[src/rtl/eight_to_thirty_two_pkg.sv]
// Shared types and sizing for the byte-to-word deserializer.
package eight_to_thirty_two_pkg;

  localparam int BYTE_W      = 8;
  localparam int WORD_W      = 32;
  localparam int NUM_BYTES   = WORD_W / BYTE_W;
  localparam int GAP_W       = 4;
  localparam int TIMEOUT_DEF = 4;

  typedef enum logic [1:0] {
    IDLE = 2'd0,
    GOT1 = 2'd1,
    GOT2 = 2'd2,
    GOT3 = 2'd3
  } state_e;

endpackage

[src/rtl/gap_timer.sv]
// Counts consecutive enabled cycles; pulses expire_o on the cycle the count would reach LIMIT.
module gap_timer #(
  parameter int          W     = 4,
  parameter logic [W-1:0] LIMIT = 4'd4
) (
  input  logic clk,
  input  logic rst_n,
  input  logic clr_i,
  input  logic en_i,
  output logic expire_o
);

  logic [W-1:0] cnt_q, cnt_d;

  assign expire_o = en_i && !clr_i && (cnt_q == LIMIT - W'(1));

  always_comb begin
    cnt_d = cnt_q;
    if (clr_i || expire_o) cnt_d = '0;
    else if (en_i)         cnt_d = cnt_q + W'(1);
  end

  always_ff @(posedge clk or negedge rst_n) begin
    if (!rst_n) cnt_q <= '0;
    else        cnt_q <= cnt_d;
  end

endmodule

[src/rtl/eight_to_thirty_two.sv]
// Assembles an MSB-first byte stream into 32-bit words, aborting partial words on a gap timeout.
module eight_to_thirty_two
  import eight_to_thirty_two_pkg::*;
#(
  parameter int TIMEOUT = TIMEOUT_DEF
) (
  input  logic              div_8_clk,
  input  logic              rst_n,
  input  logic              rx_valid,
  input  logic [BYTE_W-1:0] data_in,
  output logic [WORD_W-1:0] data_out,
  output logic              word_valid,
  output logic              frame_err
);

  localparam int HOLD_N = NUM_BYTES - 1;

  state_e                           state_q, state_d;
  logic [HOLD_N-1:0][BYTE_W-1:0]    held_q, held_d;
  logic [WORD_W-1:0]                dout_q, dout_d;
  logic                             wv_q, wv_d;
  logic                             fe_q, fe_d;
  logic                             gap_clr, gap_en, expire;

  // Gap timing only runs while a partial word is held and no byte arrives.
  assign gap_clr = rx_valid || (state_q == IDLE);
  assign gap_en  = !gap_clr;

  gap_timer #(
    .W     (GAP_W),
    .LIMIT (GAP_W'(TIMEOUT))
  ) u_gap (
    .clk      (div_8_clk),
    .rst_n    (rst_n),
    .clr_i    (gap_clr),
    .en_i     (gap_en),
    .expire_o (expire)
  );

  // Lane i captures in the state holding (HOLD_N-1-i) bytes; lane HOLD_N-1 is the MSB.
  for (genvar i = 0; i < HOLD_N; i++) begin : g_lane
    localparam logic [1:0] LANE_ST = 2'(HOLD_N - 1 - i);
    logic cap;
    assign cap       = rx_valid && (state_q == state_e'(LANE_ST));
    assign held_d[i] = expire ? '0 : (cap ? data_in : held_q[i]);
  end

  always_comb begin
    state_d = state_q;
    dout_d  = dout_q;
    wv_d    = 1'b0;
    fe_d    = 1'b0;
    unique case (state_q)
      IDLE: if (rx_valid) state_d = GOT1;
      GOT1: begin
        if (rx_valid)    state_d = GOT2;
        else if (expire) begin state_d = IDLE; fe_d = 1'b1; end
      end
      GOT2: begin
        if (rx_valid)    state_d = GOT3;
        else if (expire) begin state_d = IDLE; fe_d = 1'b1; end
      end
      GOT3: begin
        if (rx_valid) begin
          state_d = IDLE;
          wv_d    = 1'b1;
          dout_d  = {held_q, data_in};
        end else if (expire) begin
          state_d = IDLE;
          fe_d    = 1'b1;
        end
      end
      default: state_d = IDLE;
    endcase
  end

  always_ff @(posedge div_8_clk or negedge rst_n) begin
    if (!rst_n) begin
      state_q <= IDLE;
      held_q  <= '0;
      dout_q  <= '0;
      wv_q    <= 1'b0;
      fe_q    <= 1'b0;
    end else begin
      state_q <= state_d;
      held_q  <= held_d;
      dout_q  <= dout_d;
      wv_q    <= wv_d;
      fe_q    <= fe_d;
    end
  end

  assign data_out   = dout_q;
  assign word_valid = wv_q;
  assign frame_err  = fe_q;

endmodule

[config.mk]
export PLATFORM = ihp-sg13g2
export DESIGN_NAME = eight_to_thirty_two
export DESIGN_NICKNAME = d
export VERILOG_FILES = /design/src/rtl/eight_to_thirty_two_pkg.sv /design/src/rtl/gap_timer.sv /design/src/rtl/eight_to_thirty_two.sv
export SDC_FILE = /design/constraint.sdc
export NUM_CORES = 1
export LEC_CHECK = 0
export BUFFER_PORTS_ARGS = -buffer_cell sg13g2_buf_2
export CAP_MARGIN = 10
export CORE_MARGIN = 25
export CORE_UTILIZATION = 63
export CTS_BUF_LIST = sg13g2_buf_2
export CTS_CLUSTER_SIZE = 4
export DETAILED_ROUTE_END_ITERATION = 7
export HOLD_SLACK_MARGIN = 0.08
export PLACE_DENSITY_LB_ADDON = 0.3
export SYNTH_ARGS = -nofsm -noshare
export SYNTH_HDL_FRONTEND = slang
export SYNTH_SLANG_ARGS = --single-unit
[constraint.sdc]
create_clock -name div_8_clk -period 2.91 [get_ports div_8_clk]
set_clock_uncertainty 0.2 [all_clocks]
set_input_delay 0.291 -clock div_8_clk [delete_from_list [all_inputs] [get_ports div_8_clk]]
set_output_delay 0.291 -clock div_8_clk [all_outputs]
set_load 0.005 [all_outputs]
==> results.cfg, run 1 <==
[sta]
rsz0062_at_grt = no
setup_ws_ps = 1310
min_period_over_period = 0.550
tightestPinTransition_ps = 365
period_needed_ps = 1600
drv_fanout = 1
setup_violations = 0
fin_setup_tns_ps = 0
fmax_mhz = 625
slew_headroom = 0.855
hold_ws_ps = 90.2
hold_viol = 0
slew_violations = 0

[detailed_routing]
wl_um = 9350
ant_nets = 0
drt-pass1-iter-count = 4
drtIter0Drc = 128
drt_drc_violations_left = 0
routedWlPerCell_um = 25.8
vias = 2278
viasPerCell = 6.28

[finish]
finalNetCount = 376
mostFrequentLayoutCells = dfrbpq_1 (64), buf_2 (61), buf_1 (36), mux2_1 (32)
drive_gt1_frac = 0.176
diodes = 0
area_growth_pct = 13.3
nFillCells = 351
layout_commonest_cell = dfrbpq_1

[status]
failed_checks = fanout limit
status = finished, violations left

[synth]
synth_top_area_cell = dfrbpq_1
netlist_instances = 281
ys_warn_count = 1
ys_ff_latch = 64
synthMuxAreaShare = 0.106
synth.distinct_cells = 24
netlist_area_sq_um = 5480
synth_comb_area_leader = simple AND/OR/NAND/NOR gates
synth_compound_area_frac = 0.0834
synth-xor-area-share = 0.0106
ys_top_cells_by_area = dfrbpq_1 (57%), mux2_1 (11%), nand3_1 (4.3%), a21o_1 (3.7%), nand2_1 (3.4%)
yosysTopAreaCellShare = 0.572
avgSynthCellArea_sq_um = 19.5
seq_area_frac_synth = 0.572
synth-simple-area-share = 0.183
synthesis.nets = 292

[power]
vdd_ir_drop_max_uv = 4170
leakage_nw = 180
power.density_nw_per_um2 = 472

[global_route]
grt_pass1_vias = 2299
grt_antenna_before_repair = 0
grt_max_degree = 17
grt_first_pass_wirelength_um = 14800
track_usage = 0.0661
grt-ovfl-total = 0

[placement]
gp_congestion = 0.511
port_buffers = 44
dpl_worst_slack_ps = 1260
place_hpwl_um = 7010

[hold_path]
min_path_cells = 2
min_from = held_q[19]$_DFFE_PN0P_
hp-class = reg2reg
holdPathEnd = held_q[19]$_DFFE_PN0P_

[die]
initial_utilization = 0.652
ioPinCount = 45
die_area_sq_um = 20500
nWellTaps = 0
rows = 24
fp.dieH_um = 143
coreArea_sq_um = 8400
die_w_um = 143

[critical_path]
rr_endpoint = data_out[11]$_DFFE_PN0P_
worstPathMaxFanout = 8
r2r_setup_slack_ps = 1310
crit_path_end_kind = register
crit_type = reg2reg
reg2regPathDepth = 4
crit_top_cell = buf_1
cp.arrival_ps = 1590
path_cells = nand3_1, buf_1, buf_1, mux2_1
crit_required_ps = 2900
path_buf_inv = 2
critPathSlowestCell = nand3_1
reg2reg_from = state_q[1]$_DFFE_PN0P_
startpoint_type = register
max_stage_delay_ps = 350
critPathTopFamily = buffers and inverters

[clock_tree]
cts-buffers-inserted = 17
postCtsSetupRepairBufs = 0
clkLatencyLatePin_ps = 310
cts.sinks = 64
clockBufferDepth = 2
cts_tree = built
cts_root_buffer = buf_2
cts.clk_slew.worst_paths_ps = 60
htreeDepth = 4

[flow_run]
maxCapViolCount = 0
worst max-delay path by stage:
stage                                      start                  endpoint  slack (ps)  cells after the start
after global placement                  rx_valid  data_out[18]$_DFFE_PN0P_        1300                      5
after CTS                 state_q[1]$_DFFE_PN0P_  data_out[11]$_DFFE_PN0P_        1320                      4
after detailed placement                rx_valid  data_out[11]$_DFFE_PN0P_        1260                      5
final                     state_q[1]$_DFFE_PN0P_  data_out[11]$_DFFE_PN0P_        1310                      4
after floorplan                         rx_valid  data_out[10]$_DFFE_PN0P_        1780                      5
after global routing      state_q[1]$_DFFE_PN0P_  data_out[14]$_DFFE_PN0P_        1240                      4
timing repair:
| item | in CTS | in global routing |
|---|---|---|
| endpoints found under the hold margin | 17 | 0 |
| hold buffers | 9 | 0 |
| gates resized for setup | 0 | 0 |
| setup endpoints to repair | 0 | 0 |
stage by stage:
step	utilization	instances	cell area, sq um	total power, mW
2_1_floorplan	-	281	5480	2.36
3_3_place_gp	0.703	337	5910	2.63
3_5_place_dp	0.703	337	5910	2.66
4_1_cts	0.739	363	6210	2.96
5_1_grt	0.739	363	6210	3.10
6_report	0.739	363	6210	2.93
area by class of cell:
cell class | instances | area [sq um] | area share
flip-flops and latches | 64 | 3140 | 0.505
inverters | 2 | 12.7 | 0.00205
multi-input cells | 191 | 2100 | 0.338
repair buffers | 89 | 807 | 0.130
clock buffers | 17 | 154 | 0.0248
flip-flops by register name, indices dropped and copies added, names as in the netlist:
register	count
word_valid	1
frame_err	1
held_q	24
data_out	32
state_q	2
u_gap.cnt_q	4
cell families (layout without fill, tap and decap cells):
group | Yosys count | in the layout
muxes | 32 | 32
xor gates and xnor gates | 4 | 4
and+or+nand+nor | 111 | 111
AOI/OAI and AO/OA | 44 | 44
DFF | 64 | 64
buffers and inverters | 26 | 108
report_power, final:
group | switching (mW) | internal [mW] | total (mW)
logic | 0.308 | 0.442 | 0.750
clock network | 0.175 | 0.113 | 0.288
registers | 0.166 | 1.72 | 1.89
cells in the mapped netlist:
cell	number
nand3b_1	8
nor3_1	19
buf_4	6
nor4_2	1
dfrbpq_1	64
mux2_1	32
nor2_1	1
a21oi_1	8
nand3_1	26
o21ai_1	20
buf_2	8
or2_1	2
nand2b_1	8
buf_1	10
xnor2_1	1
nor4_1	1
xor2_1	3
inv_1	1
a21o_1	16
nor2b_1	17
nor2_2	1
nand2_1	26
and2_1	1
inv_2	1
metal layers:
layer,wire [um],vias up,global-route usage
Metal3,4020,76,0.101
Metal4,381,3,0
Metal5,30,-,0
Metal2,4910,1009,0.171
Metal1,-,1190,-
tightest hold or removal path: stages, from the launching register on:
cell	delay (ps)
dfrbpq_1	190
a21oi_1	40
nor3_1	30
No activity file was read; power rests on OpenSTA's default activity.
==> run 2, diff against run 1 <==
CORE_UTILIZATION = 58   (was 63)
clock period = 1.65 ns   (was 2.91 ns; I/O delays follow)
==> run 2 against run 1 <==
Compared with the run above:
- the flow still finishes with violations (fanout limit)
- worst setup slack got worse by 1000 ps
- largest cell class unchanged
- routed wire length grew 2.0%
- register-to-register slack lost 970 ps
- hold slack lost 1.5 ps
- global-route usage is 0.35 points lower
- critical endpoint is now data_out[10]$_DFFE_PN0P_
- final cell count up 3.0%
- total power grew 77%
- sequential share of layout area decreased by 0.74 points
- die area up 5.6%
- sequential power up 76%
- sequential cell count unchanged
==> results.cfg, run 2 (synthesized netlist as in run 1, its figures left out) <==
[status]
status = finished, violations left
failed_checks = fanout limit

[critical_path]
reg2regPathDepth = 3
startpoint_type = primary input
crit_path_end_kind = register
crit_type = in2reg
worstPathMaxFanout = 8
cp.arrival_ps = 1390
crit_required_ps = 1650

[global_route]
track_usage = 0.0626
grt_antenna_before_repair = 0
grt-ovfl-total = 0
grt_max_degree = 17
grt_first_pass_wirelength_um = 14900
grt_pass1_vias = 2339

[flow_run]
maxCapViolCount = 0

[detailed_routing]
vias = 2253
drt-pass1-iter-count = 4
wl_um = 9530
drtIter0Drc = 161
metal4_length_um = 329
wl_metal2_um = 4870
metal3WireLength_um = 4330
viasPerCell = 6.02
drt_drc_violations_left = 0
ant_nets = 0
routedWlPerCell_um = 25.5

[clock_tree]
clkLatencyLatePin_ps = 320
cts_tree = built
cts.sinks = 64
hold_buffers = 10
postCtsSetupRepairBufs = 0
cts_root_buffer = buf_2
htreeDepth = 4
cts.clk_slew.worst_paths_ps = 50
cts_resized = 0
cts-buffers-inserted = 17
clockBufferDepth = 2

[power]
vdd_ir_drop_max_uv = 6050
power.density_nw_per_um2 = 820
p_total_mw = 5.17
leakage_nw = 216

[die]
coreArea_sq_um = 9120
rows = 25
ioPinCount = 45
fp.dieH_um = 147
die_w_um = 147
nWellTaps = 0
initial_utilization = 0.601
die_area_sq_um = 21700

[sta]
fin_setup_tns_ps = 0
setup_violations = 0
min_period_over_period = 0.838
period_needed_ps = 1380
drv_fanout = 1
tightestPinTransition_ps = 314
rsz0062_at_grt = no
slew_headroom = 0.875
slew_violations = 0
hold_viol = 0
fmax_mhz = 723

[placement]
port_buffers = 44
place_area_sq_um = 5980
place_hpwl_um = 7210
gp_congestion = 0.497

[finish]
drive_gt1_frac = 0.176
finalNetCount = 387
layout_commonest_cell = dfrbpq_1
diodes = 0
largest_reg_flops = 32
area_growth_pct = 15.0
fin_area_sq_um = 6300
mostFrequentLayoutCells = dfrbpq_1 (64), buf_2 (63), buf_1 (44), mux2_1 (32)

[hold_path]
min_path_cells = 2
hp-class = reg2reg
run 2: cell count changes in the layout (fill, tap and decap cells not counted):
cell,change
buf_1,+8
buf_2,+2
dlygate4sd3_1,+1
run 2: worst max-delay path, stage by stage:
cell and delay, ps:
dlygate4sd3_1 350, buf_2 120, nand3_1 300, buf_1 270, mux2_1 180
run 2: cell type report:
type	count	area [sq um]
Timing Repair Buffer	100	900
Fill cell	415	2820
Multi-Input combinational cell	191	2100
Inverter	2	12.7
Clock buffer	17	154
Sequential cell	64	3140
run 2: path summary, 6_finish.rpt:
path                                            endpoint  slack [ps]                    from
worst min register to register    held_q[21]$_DFFE_PN0P_          90  held_q[21]$_DFFE_PN0P_
min in group asynchronous          held_q[1]$_DFFE_PN0P_         230                   rst_n
worst min-delay path              held_q[21]$_DFFE_PN0P_          90  held_q[21]$_DFFE_PN0P_
max in group asynchronous       data_out[19]$_DFFE_PN0P_         560                   rst_n
worst max register to register  data_out[10]$_DFFE_PN0P_         340  state_q[1]$_DFFE_PN0P_
worst max-delay path            data_out[10]$_DFFE_PN0P_         270                rx_valid
run 2: layer usage:
layer,global-route usage,part of all wire,vias to the layer above
Metal5,0,0.00073,-
Metal2,0.153,0.51,990
Metal3,0.102,0.45,56
Metal1,-,-,1205
Metal4,0.00127,0.035,2
run 2: where the power goes:
part	internal, mW	total, mW	switching (mW)
Clock	0.199	0.517	0.318
Combinational	0.789	1.32	0.532
Sequential	3.04	3.33	0.291
Total	4.03	5.17	1.14
run 2: per-stage QoR:
stage	instances	hold WS (ps)	util	setup slack, ps
after global placement	347	79.8	0.656	319
final	374	88.7	0.691	267
after global routing	374	115	0.691	250
after floorplan	281	62.0	-	642
after detailed placement	347	79.1	0.656	306
after CTS	374	93.1	0.691	267
